--- src/rtl/pc_next_unit.sv ---
// Program-counter unit: holds the fetch PC and picks the next address from
// sequential increment, branch, jump and register-jump, with stall-safe redirect holding.
module pc_next_unit #(
  parameter int unsigned      WIDTH        = 32,
  parameter logic [WIDTH-1:0] RESET_VECTOR = '0,
  parameter int unsigned      INC          = 4
) (
  input  logic             clk,
  input  logic             reset,
  input  logic             stall,
  input  logic             branch_taken,
  input  logic [WIDTH-1:0] bta,
  input  logic             jump,
  input  logic [25:0]      jump_index,
  input  logic             jr,
  input  logic [WIDTH-1:0] jr_addr,
  output logic [WIDTH-1:0] pc,
  output logic [WIDTH-1:0] pc_seq,
  output logic             redirect_pending,
  output logic             misaligned
);

  localparam logic [WIDTH-1:0] INC_W = WIDTH'(INC);

  logic [WIDTH-1:0] hold_target;
  logic [WIDTH-1:0] jump_target;
  logic [WIDTH-1:0] sel_target;
  logic             req;

  logic [WIDTH-1:0] pc_next;
  logic [WIDTH-1:0] hold_next;
  logic             pending_next;
  logic             misaligned_next;
  logic [WIDTH-1:0] apply_target;

  assign pc_seq      = pc + INC_W;
  assign jump_target = {pc_seq[WIDTH-1:28], jump_index, 2'b00};
  assign req         = jr | jump | branch_taken;

  // Later assignments win: jr > jump > branch.
  always_comb begin
    sel_target = bta;
    if (jump) sel_target = jump_target;
    if (jr)   sel_target = jr_addr;
  end

  // Next-state selection; a live request displaces any held target.
  always_comb begin
    pc_next         = pc;
    hold_next       = hold_target;
    pending_next    = redirect_pending;
    misaligned_next = 1'b0;
    apply_target    = req ? sel_target : hold_target;

    if (stall) begin
      if (req) begin
        hold_next    = sel_target;
        pending_next = 1'b1;
      end
    end else if (req || redirect_pending) begin
      pc_next         = {apply_target[WIDTH-1:2], 2'b00};
      pending_next    = 1'b0;
      misaligned_next = |apply_target[1:0];
    end else begin
      pc_next = pc_seq;
    end
  end

  always_ff @(posedge clk) begin
    if (reset) begin
      pc               <= RESET_VECTOR;
      hold_target      <= '0;
      redirect_pending <= 1'b0;
      misaligned       <= 1'b0;
    end else begin
      pc               <= pc_next;
      hold_target      <= hold_next;
      redirect_pending <= pending_next;
      misaligned       <= misaligned_next;
    end
  end

endmodule

--- config.mk ---
export PLATFORM = asap7
export DESIGN_NAME = pc_next_unit
export DESIGN_NICKNAME = d
export VERILOG_FILES = /design/src/rtl/pc_next_unit.sv
export SDC_FILE = /design/constraint.sdc
export NUM_CORES = 1
export LEC_CHECK = 0
export CAP_MARGIN = 25
export CELL_PAD_IN_SITES_DETAIL_PLACEMENT = 2
export CELL_PAD_IN_SITES_GLOBAL_PLACEMENT = 2
export CORE_ASPECT_RATIO = 0.7
export CORE_MARGIN = 1
export CORE_UTILIZATION = 35
export CORNER = TC
export CTS_CLUSTER_DIAMETER = 15
export CTS_CLUSTER_SIZE = 14
export DETAILED_ROUTE_END_ITERATION = 8
export DONT_BUFFER_PORTS = 1
export PLACE_DENSITY_LB_ADDON = 0.1
export SYNTH_ARGS = -nofsm -noshare
export SYNTH_HDL_FRONTEND = slang
export SYNTH_SLANG_ARGS = --single-unit
--- constraint.sdc ---
# times in ps, capacitances in fF
create_clock -name clk -period 360 [get_ports clk]
set_input_delay 54 -clock clk [delete_from_list [all_inputs] [get_ports clk]]
set_output_delay 54 -clock clk [all_outputs]
set_load 0.5 [all_outputs]
==> results.sh, run 1 <==
export IMPL_outcome="complete, but fails checks"
export IMPL_violations="setup timing"
export IMPL_cts_num_sinks=64
export IMPL_synthAdderAreaFrac=0
export IMPL_synth_comb_area_leader="compound AO/OA/AOI/OAI gates"
export IMPL_power_total_uw=522
export IMPL_ant_nets=0
export IMPL_antenna_cells=0
export IMPL_worst_pin_slew_ps=131
export IMPL_drive_gt1_frac=0.346
export IMPL_grt_first_pass_wirelength_um=3000
export IMPL_crit_arrival_ps=340
export IMPL_max_freq_ghz=2.54
export IMPL_path_max_fanout=5
export IMPL_final_cells=646
export IMPL_worst_slack_ps=-33.8
export IMPL_syn_area_sq_um=64.2
export IMPL_vias_per_cell=8.27
export IMPL_drc=0
export IMPL_ys_seq_area_frac=0.291
export IMPL_dp_cells=605
export IMPL_clk_latency_ps=64
export IMPL_timing_final_crit_share=1.09
export IMPL_min_path_cells=2
export IMPL_power_density_mw_per_mm2=7360
export IMPL_grt_pass1_vias=5076
export IMPL_drv_slew=0
export IMPL_hold_path_endpoint="hold_target[2]"
export IMPL_cts_buffers=9
export IMPL_finalCriticalPeriod_ps=394
export IMPL_dp_hpwl_um=1580
export IMPL_yosysTopAreaCellShare=0.291
export IMPL_cts_tree="built"
export IMPL_start_util=0.359
export IMPL_grtUsageTotal=0.103
export IMPL_maxCapViolCount=0
export IMPL_drtIter0Drc=133
export IMPL_ys_ff_latch=64
export IMPL_final_nets=655
export IMPL_reg2regPathDepth=7
export IMPL_synthArstFlopShare=0
export IMPL_wirelength_um=2100
export IMPL_post_route_util=0.397
export IMPL_ys_top_cells_by_area="DFFHQNx1 (29%), NAND2x1 (6.5%), BUFx2 (5.0%), OAI22x1 (4.5%), OA211x2 (4.5%)"
export IMPL_synth_avg_cell_area_sq_um=0.120
export IMPL_dieArea_sq_um=243
export IMPL_hold_ws_ps=6.21
export IMPL_synth_xor_area_frac=0.0474
export IMPL_die_y_um=13.3
export IMPL_rrSetupSlack_ps=24
export IMPL_critPathLaunchType="register"
export IMPL_synth_compound_area_frac=0.338
export IMPL_clk_pin_slew_ps=22
export IMPL_core_area_sq_um=179
export IMPL_netlist_top_cells_count="DFFHQNx1 (64), INVx1 (62), NAND2x1 (48), BUFx2 (44), AO21x1 (32)"
export IMPL_cellLeakagePower_uw=0.0623
export IMPL_synth_warnings=1
export IMPL_setup_viol=21
export IMPL_rsz0062_at_grt="yes"
export IMPL_min_path_type="in2reg"
export IMPL_ir_drop_uv=2440
export IMPL_root_buffer="BUFx4"
export IMPL_worst_ep_required_time_ps=306
export IMPL_skew_ps=4.16
export IMPL_synth_simple_area_share=0.229
export IMPL_synth_most_common_cell="DFFHQNx1"
export IMPL_min_from="stall"
export IMPL_synth_ff_type="DFFHQNx1"
export IMPL_clockBufferDepth=2
export IMPL_slowest_delay_ps=67
export IMPL_hold_violations=0
export IMPL_reg2reg_from="pc[17]"
export IMPL_r2r_end="pc[30]"
export IMPL_path_cells="OR5x1, OR4x1, OR5x2, OAI21x1, AND2x2"
export IMPL_ios=162
export IMPL_synth_top_cell_by_area="DFFHQNx1"
export IMPL_synth_cell_types=30
export IMPL_grt_max_degree=46
export IMPL_wl_per_cell_um=3.25
export IMPL_placement_io_buffers=0
export IMPL_path_buf_inv=0
export IMPL_endpoint_kind="primary output"
export IMPL_area_growth_pct=10.4
export IMPL_cts_htree_levels=3
export IMPL_first_pass_iters=3
export IMPL_setup_tns_ps=-377
export IMPL_criticalPathCategory="reg2out"
export IMPL_place_congestion=0.563
export IMPL_via_count=5343
export IMPL_grt_overflow=0
export IMPL_slowest_stage="OR5x2"
export IMPL_cpLargestDelayFamily="simple AND/OR/NAND/NOR gates"
export IMPL_rows=41
export IMPL_relSlewSlack=0.592
export IMPL_die_x_um=18.2
export IMPL_synth_cells=534
where the power goes:
part           leakage [uW]  switching (uW)  internal [uW]
clock network       0.00217            77.6           84.4
registers            0.0144            10.8            228
logic                0.0457            61.9           58.9
total                0.0623             150            372
kinds of logic (layout without fill, tap and decap cells):
logic type                count (synthesis)  count (layout)
and+or+nand+nor                         160             160
AOI/OAI and AO/OA                       183             183
buffers and inverters                   107             134
other                                     1               4
xor gates and xnor gates                 19              19
DFF                                      64              64
worst max-delay path by stage:
stage	cells past startpoint	end	slack (ps)	startpoint
2_1_floorplan	6	pc_seq[24]	4	pc[2]
3_3_place_gp	5	pc_seq[24]	20	pc[4]
3_5_place_dp	5	pc_seq[24]	16	pc[4]
4_1_cts	5	pc_seq[22]	-35	pc[6]
5_1_grt	5	pc_seq[22]	-46	pc[6]
6_report	5	pc_seq[22]	-34	pc[6]
timing repair:
item	4_1_cts	5_1_grt
hold buffers	3	0
gates resized for setup	15	3
pin swaps	15	14
setup buffers	16	6
endpoints found under the hold margin	3	0
endpoints found under the setup margin	24	22
flip-flops by register name, summed over array words and instances (netlist names):
register and flops:
pc 30, hold_target 32, redirect_pending 1, misaligned 1
placed cells by master, fill, tap and decap left out, types with 5 or more instances in the layout:
master / synthesis / final
DFFHQNx1: 64 / 63
INVx1: 62 / 62
NAND2x1: 48 / 48
BUFx3: 0 / 44
AO21x1: 32 / 32
OA21x2: 27 / 27
AND2x2: 27 / 26
OA211x2: 25 / 25
OAI22x1: 20 / 20
AO32x1: 19 / 19
XNOR2x2: 18 / 18
OR3x1: 20 / 17
NOR2x1: 20 / 16
OAI21x1: 15 / 15
AO221x1: 13 / 13
AO22x1: 13 / 13
OR2x2: 12 / 12
OR4x1: 10 / 10
AND3x1: 10 / 10
BUFx4: 0 / 9
BUFx6f: 1 / 9
OR5x1: 7 / 7
AOI22x1: 7 / 7
AOI21x1: 6 / 6
BUFx2: 44 / 5
routing by layer:
layer  global-route usage  wire [um]
M4                 0.0587        242
M6                      0          0
M5                 0.0362        116
M7                      0          0
M3                  0.180        874
M2                  0.237        867
cell type report:
cell class / count / area, sq um
Fill cell: 1132 / 108
Multi-Input combinational cell: 362 / 39.8
Sequential cell: 64 / 18.7
Timing Repair Buffer: 56 / 5.38
Inverter: 62 / 2.71
Tap cell: 82 / 2.39
Clock buffer: 15 / 1.71
Tie cell: 4 / 0.175
Clock inverter: 1 / 0.0729
stage by stage:
step / instance area, sq um / worst slack [ps]
finish: 70.9 / -33.8
global route: 70.9 / -45.5
CTS: 70.2 / -34.6
detailed placement: 66.1 / 16.0
global placement: 66.1 / 20.4
floorplan: 64.4 / 3.96
Power figures use the tool's default switching activity.
==> run 2: changes to the inputs <==
--- a/config.mk
+++ b/config.mk
@@ -16,7 +16,7 @@
 export CTS_CLUSTER_SIZE = 14
 export DETAILED_ROUTE_END_ITERATION = 8
 export DONT_BUFFER_PORTS = 1
-export PLACE_DENSITY_LB_ADDON = 0.1
+export PLACE_DENSITY_LB_ADDON = 0.15
 export SYNTH_ARGS = -nofsm -noshare
 export SYNTH_HDL_FRONTEND = slang
 export SYNTH_SLANG_ARGS = --single-unit
==> run 2 against run 1 <==
Compared with the run above: the flow still finishes with violations (setup timing); register-to-register slack better by 5 ps; cell count is 0.77% lower; setup slack better by 4.2 ps; maximum frequency is 1.1% higher; clock-buffer cell count is 2 lower; critical path depth stayed put; clock skew is 0.21 ps higher; combinational power hardly changed; die area stayed put; largest power group unchanged; sequential share of layout area is 0.41 points higher; largest cell class unchanged.
==> results.sh, run 2 (synthesis gave the netlist of run 1 again) <==
export IMPL_violations="setup timing"
export IMPL_finalCriticalPeriod_ps=390
export IMPL_max_freq_ghz=2.57
export IMPL_place_ws_ps=16.6
export IMPL_clockBufferDepth=2
export IMPL_ios=162
export IMPL_die_x_um=18.2
export IMPL_clk_latency_ps=64
export IMPL_dieArea_sq_um=243
export IMPL_rsz0062_at_grt="yes"
export IMPL_relSlewSlack=0.553
export IMPL_cts_buffers=9
export IMPL_grtUsagem4=0.0466
export IMPL_ir_drop_uv=1770
export IMPL_worst_ep_required_time_ps=306
export IMPL_wl_m4_um=225
export IMPL_cts_num_sinks=64
export IMPL_ant_nets=0
export IMPL_wl_per_cell_um=3.26
export IMPL_power_density_mw_per_mm2=7310
export IMPL_worst_pin_slew_ps=143
export IMPL_dp_cells=599
export IMPL_vias_per_cell=8.30
export IMPL_core_area_sq_um=179
export IMPL_worst_slack_ps=-29.6
export IMPL_drv_slew=0
export IMPL_min_from="stall"
export IMPL_antenna_cells=0
export IMPL_layout_common_cells="DFFHQNx1 (63), INVx1 (62), NAND2x1 (48)"
export IMPL_drive_gt1_frac=0.338
export IMPL_critPathLaunchType="register"
export IMPL_use_m2=0.241
export IMPL_drc=0
export IMPL_largest_register="hold_target"
export IMPL_outcome="complete, but fails checks"
export IMPL_start_util=0.359
export IMPL_grt_overflow=0
export IMPL_reg2reg_from="pc[20]"
export IMPL_fill_cells=1074
export IMPL_timing_final_crit_share=1.08
export IMPL_hold_violations=0
export IMPL_setup_viol=19
export IMPL_die_y_um=13.3
export IMPL_wl_m2_um=893
export IMPL_routed_wl_m3_um=862
export IMPL_hold_path_endpoint="hold_target[28]"
export IMPL_reg2regPathDepth=6
export IMPL_place_congestion=0.572
export IMPL_endpoint_kind="primary output"
export IMPL_rrSetupSlack_ps=29
export IMPL_grtUsageTotal=0.101
export IMPL_maxCapViolCount=0
export IMPL_largest_reg_flops=32
export IMPL_largestRegisters="hold_target: 32 flops, pc: 30 flops"
export IMPL_mostFrequentLayoutCell="DFFHQNx1"
export IMPL_criticalPathCategory="reg2out"
export IMPL_cellLeakagePower_uw=0.0598
export IMPL_grt_first_pass_wirelength_um=2990
export IMPL_area_growth_pct=8.72
export IMPL_min_path_cells=2
export IMPL_final_nets=651
export IMPL_clk_pin_slew_ps=23
export IMPL_drtIter0Drc=167
export IMPL_path_max_fanout=4
export IMPL_first_pass_iters=4
export IMPL_cts_tree="built"
export IMPL_post_route_util=0.391
export IMPL_grt_pass1_vias=5046
export IMPL_dp_hpwl_um=1570
export IMPL_top_usage_layer="M2"
export IMPL_r2r_end="hold_target[31]"
export IMPL_wirelength_um=2090
export IMPL_skew_ps=4.37
export IMPL_grt_util_m3=0.177
export IMPL_cts_htree_levels=3
export IMPL_power_total_uw=511
export IMPL_final_cells=641
export IMPL_min_path_type="in2reg"
export IMPL_grt_max_degree=46
export IMPL_root_buffer="BUFx4"
export IMPL_rows=41
export IMPL_crit_arrival_ps=336
export IMPL_placement_io_buffers=0
export IMPL_via_count=5319
-- run 2: cell count changes in the layout (fill, tap and decap cells not counted) --
cell    before  now
AND2x2      26   27
AND2x4       1    0
BUFx10       2    1
BUFx3       44   45
BUFx6f       9    3
INVx3        1    2
NOR2x1      16   18
NOR2x2       4    2
OR3x1       17   16
OR3x2        3    4
-- run 2: stage by stage --
| stage | TNS [ps] | area (sq um) | hold slack, ps |
|---|---|---|---|
| 4_1_cts | -281 | 69.2 | 5.60 |
| 3_5_place_dp | 0 | 65.7 | 51.7 |
| 2_1_floorplan | 0 | 64.4 | 49.7 |
| 3_3_place_gp | 0 | 65.7 | 51.3 |
| 6_report | -281 | 69.8 | 6.03 |
| 5_1_grt | -467 | 69.8 | 4.87 |
-- run 2: repair_timing --
| action | CTS | global route |
|---|---|---|
| hold buffers | 4 | 0 |
| setup buffers | 16 | 8 |
| endpoints found under the setup margin | 21 | 22 |
| pin swaps | 18 | 13 |
| resized for setup | 11 | 0 |
| hold endpoints to repair | 2 | 0 |
-- run 2: power by group --
| group | internal, uW | leakage (uW) | switching, uW |
|---|---|---|---|
| Combinational | 58.0 | 0.0435 | 61.3 |
| Clock | 71.4 | 0.00188 | 80.6 |
| Sequential | 228 | 0.0144 | 11.1 |
| Total | 358 | 0.0598 | 153 |
-- run 2: how the worst max path moves through the flow --
stage               start          to  slack [ps]  cells after the start
floorplan           pc[2]  pc_seq[24]           4                      6
global placement    pc[4]  pc_seq[24]          21                      5
detailed placement  pc[4]  pc_seq[24]          17                      5
CTS                 pc[6]  pc_seq[22]         -30                      5
global route        pc[4]  pc_seq[24]         -38                      5
finish              pc[4]  pc_seq[24]         -30                      5
-- run 2: layer usage --
layer,vias up,share of wire
M7,-,0
M6,0,0
M5,0,0.052
M4,104,0.11
M3,328,0.41
M2,2947,0.43
M1,1940,-
-- run 2: critical path, cell delays in order (launching register included) --
cell	delay (ps)
DFFHQNx1	61
OR5x1	53
OR4x1	50
OR3x1	36
OR3x2	40
XNOR2x2	31
-- run 2: final cells by class --
type                    count  area (sq um)  area share
tie cells                   4         0.175     0.00251
flip-flops and latches     64          18.7       0.267
well taps                  82          2.39      0.0342
multi-input cells         362          39.6       0.568
repair buffers             52          4.67      0.0668
inverters                  62          2.71      0.0388
clock buffers              13          1.43      0.0205
clock inverters             2         0.146     0.00209
==> run 3: changes to the inputs <==
--- a/config.mk
+++ b/config.mk
@@ -16,6 +16,8 @@
 export CTS_CLUSTER_SIZE = 14
 export DETAILED_ROUTE_END_ITERATION = 8
 export DONT_BUFFER_PORTS = 1
+export HOLD_SLACK_MARGIN = 8.0
+export MAX_ROUTING_LAYER = M5
 export PLACE_DENSITY_LB_ADDON = 0.15
 export SYNTH_ARGS = -nofsm -noshare
 export SYNTH_HDL_FRONTEND = slang
==> constraint.sdc (replaced) <==
# times in ps, capacitances in fF
create_clock -name clk -period 360 [get_ports clk]
set_input_delay 54 -clock clk [delete_from_list [all_inputs] [get_ports clk]]
set_output_delay 54 -clock clk [all_outputs]
set_load 2 [all_outputs]
==> run 3 against run 2 <==
Compared with the run above: the flow still finishes with violations (setup timing); first-iteration DRC count fell by 24%; non-clock buffer count grew 4; clock power grew 30%; sequential share of layout area decreased by 0.63 points; clock-buffer cell count increased by 1; critical path type unchanged; largest power group unchanged.
==> results.sh, run 3 (synthesis gave the netlist of run 1 again) <==
export IMPL_timing_final_crit_share=1.11
export IMPL_placement_io_buffers=0
export IMPL_worst_pin_slew_ps=192
export IMPL_clk_latency_ps=63
export IMPL_ir_drop_uv=2450
export IMPL_vias_per_cell=8.39
export IMPL_reg2reg_from="pc[2]"
export IMPL_via_count=5403
export IMPL_first_pass_iters=3
export IMPL_rrSetupSlack_ps=9
export IMPL_ant_nets=0
export IMPL_finalCriticalPeriod_ps=399
export IMPL_start_util=0.359
export IMPL_relSlewSlack=0.399
export IMPL_wl_per_cell_um=3.27
export IMPL_drive_gt1_frac=0.349
export IMPL_power_total_uw=568
export IMPL_largest_register="hold_target"
export IMPL_clockBufferDepth=2
export IMPL_cts_tree="built"
export IMPL_hold_path_endpoint="hold_target[10]"
export IMPL_crit_arrival_ps=345
export IMPL_critPathLaunchType="register"
export IMPL_die_x_um=18.2
export IMPL_layout_common_cells="INVx1 (62), DFFHQNx1 (62), NAND2x1 (48)"
export IMPL_rsz0062_at_grt="yes"
export IMPL_violations="setup timing"
export IMPL_clk_pin_slew_ps=22
export IMPL_hold_violations=0
export IMPL_worst_slack_ps=-39.1
export IMPL_criticalPathCategory="reg2out"
export IMPL_setup_viol=22
export IMPL_wirelength_um=2110
export IMPL_drv_slew=0
export IMPL_outcome="complete, but fails checks"
export IMPL_dp_hpwl_um=1570
export IMPL_drc=0
export IMPL_core_area_sq_um=179
export IMPL_cellLeakagePower_uw=0.0637
export IMPL_drtIter0Drc=127
export IMPL_grt_first_pass_wirelength_um=3020
export IMPL_min_from="jr_addr[10]"
export IMPL_grt_max_degree=46
export IMPL_grt_pass1_vias=5037
export IMPL_cts_htree_levels=3
export IMPL_cts_buffers=9
export IMPL_r2r_end="pc[30]"
export IMPL_antenna_cells=0
export IMPL_power_density_mw_per_mm2=7930
export IMPL_grtUsageTotal=0.134
export IMPL_cts_num_sinks=64
export IMPL_maxCapViolCount=0
export IMPL_rows=41
export IMPL_setup_tns_ps=-513
export IMPL_root_buffer="BUFx4"
export IMPL_dieArea_sq_um=243
export IMPL_worst_ep_required_time_ps=306
export IMPL_area_growth_pct=11.4
export IMPL_path_max_fanout=5
export IMPL_min_path_type="in2reg"
export IMPL_reg2regPathDepth=8
export IMPL_min_path_cells=3
export IMPL_largest_reg_flops=32
export IMPL_skew_ps=3.84
export IMPL_endpoint_kind="primary output"
export IMPL_ios=162
export IMPL_final_nets=655
export IMPL_place_congestion=0.613
export IMPL_largestRegisters="hold_target: 32 flops, pc: 30 flops"
export IMPL_max_freq_ghz=2.51
export IMPL_grt_overflow=0
export IMPL_die_y_um=13.3
-- run 3: cell count changes in the layout (fill, tap and decap cells not counted), sizes merged --
cell / change
BUF: +5
INV: -2
-- run 3: stage by stage --
step	setup WS (ps)	util	instances	cell area [sq um]	hold slack [ps]
CTS	-44.4	0.397	638	71.0	10.1
global placement	16.9	0.369	601	65.9	50.6
finish	-39.1	0.401	644	71.6	14.2
floorplan	-5.40	-	537	64.4	49.7
global route	-51.7	0.401	644	71.6	10.1
detailed placement	9.97	0.369	601	65.9	49.0
-- run 3: per-layer routing --
layer / vias to the layer above / wire [um] / global-route usage
M7: - / 0 / -
M6: 0 / 0 / -
M5: 0 / 97 / 0.0286
M4: 94 / 237 / 0.0526
M3: 340 / 883 / 0.182
M2: 3023 / 889 / 0.244
M1: 1946 / - / -
-- run 3: layout make-up --
type,count,area [sq um]
clock buffer,14,2.19
fill,1083,107
inverter,62,2.71
multi-input combinational,362,40.0
sequential,64,18.7
tap,82,2.39
tie,4,0.175
timing repair buffer,56,5.41
-- run 3: critical path, cell delays in order (launching register included) --
cell	delay (ps)
DFFHQNx2	63
OR5x1	51
OR4x1	54
OR5x2	70
OAI21x1	19
AND2x2	25
-- run 3: power breakdown --
group          internal, uW  switching (uW)
sequential              228            11.3
combinational          59.0            71.0
clock                   119            78.9
-- run 3: worst max-delay path by stage --
stage,to,start,slack [ps]
floorplan,pc_seq[24],pc[2],-5
global placement,pc_seq[24],pc[4],17
detailed placement,pc_seq[24],pc[4],10
CTS,pc_seq[22],pc[2],-44
global route,pc_seq[24],pc[6],-52
finish,pc_seq[22],pc[2],-39
-- run 3: repair_timing --
item / 4_1_cts / 5_1_grt
setup buffers: 18 / 6
hold buffers: 5 / 0
pin swaps: 27 / 17
endpoints found under the hold margin: 5 / 0
resized for setup: 24 / 2
endpoints found under the setup margin: 24 / 26
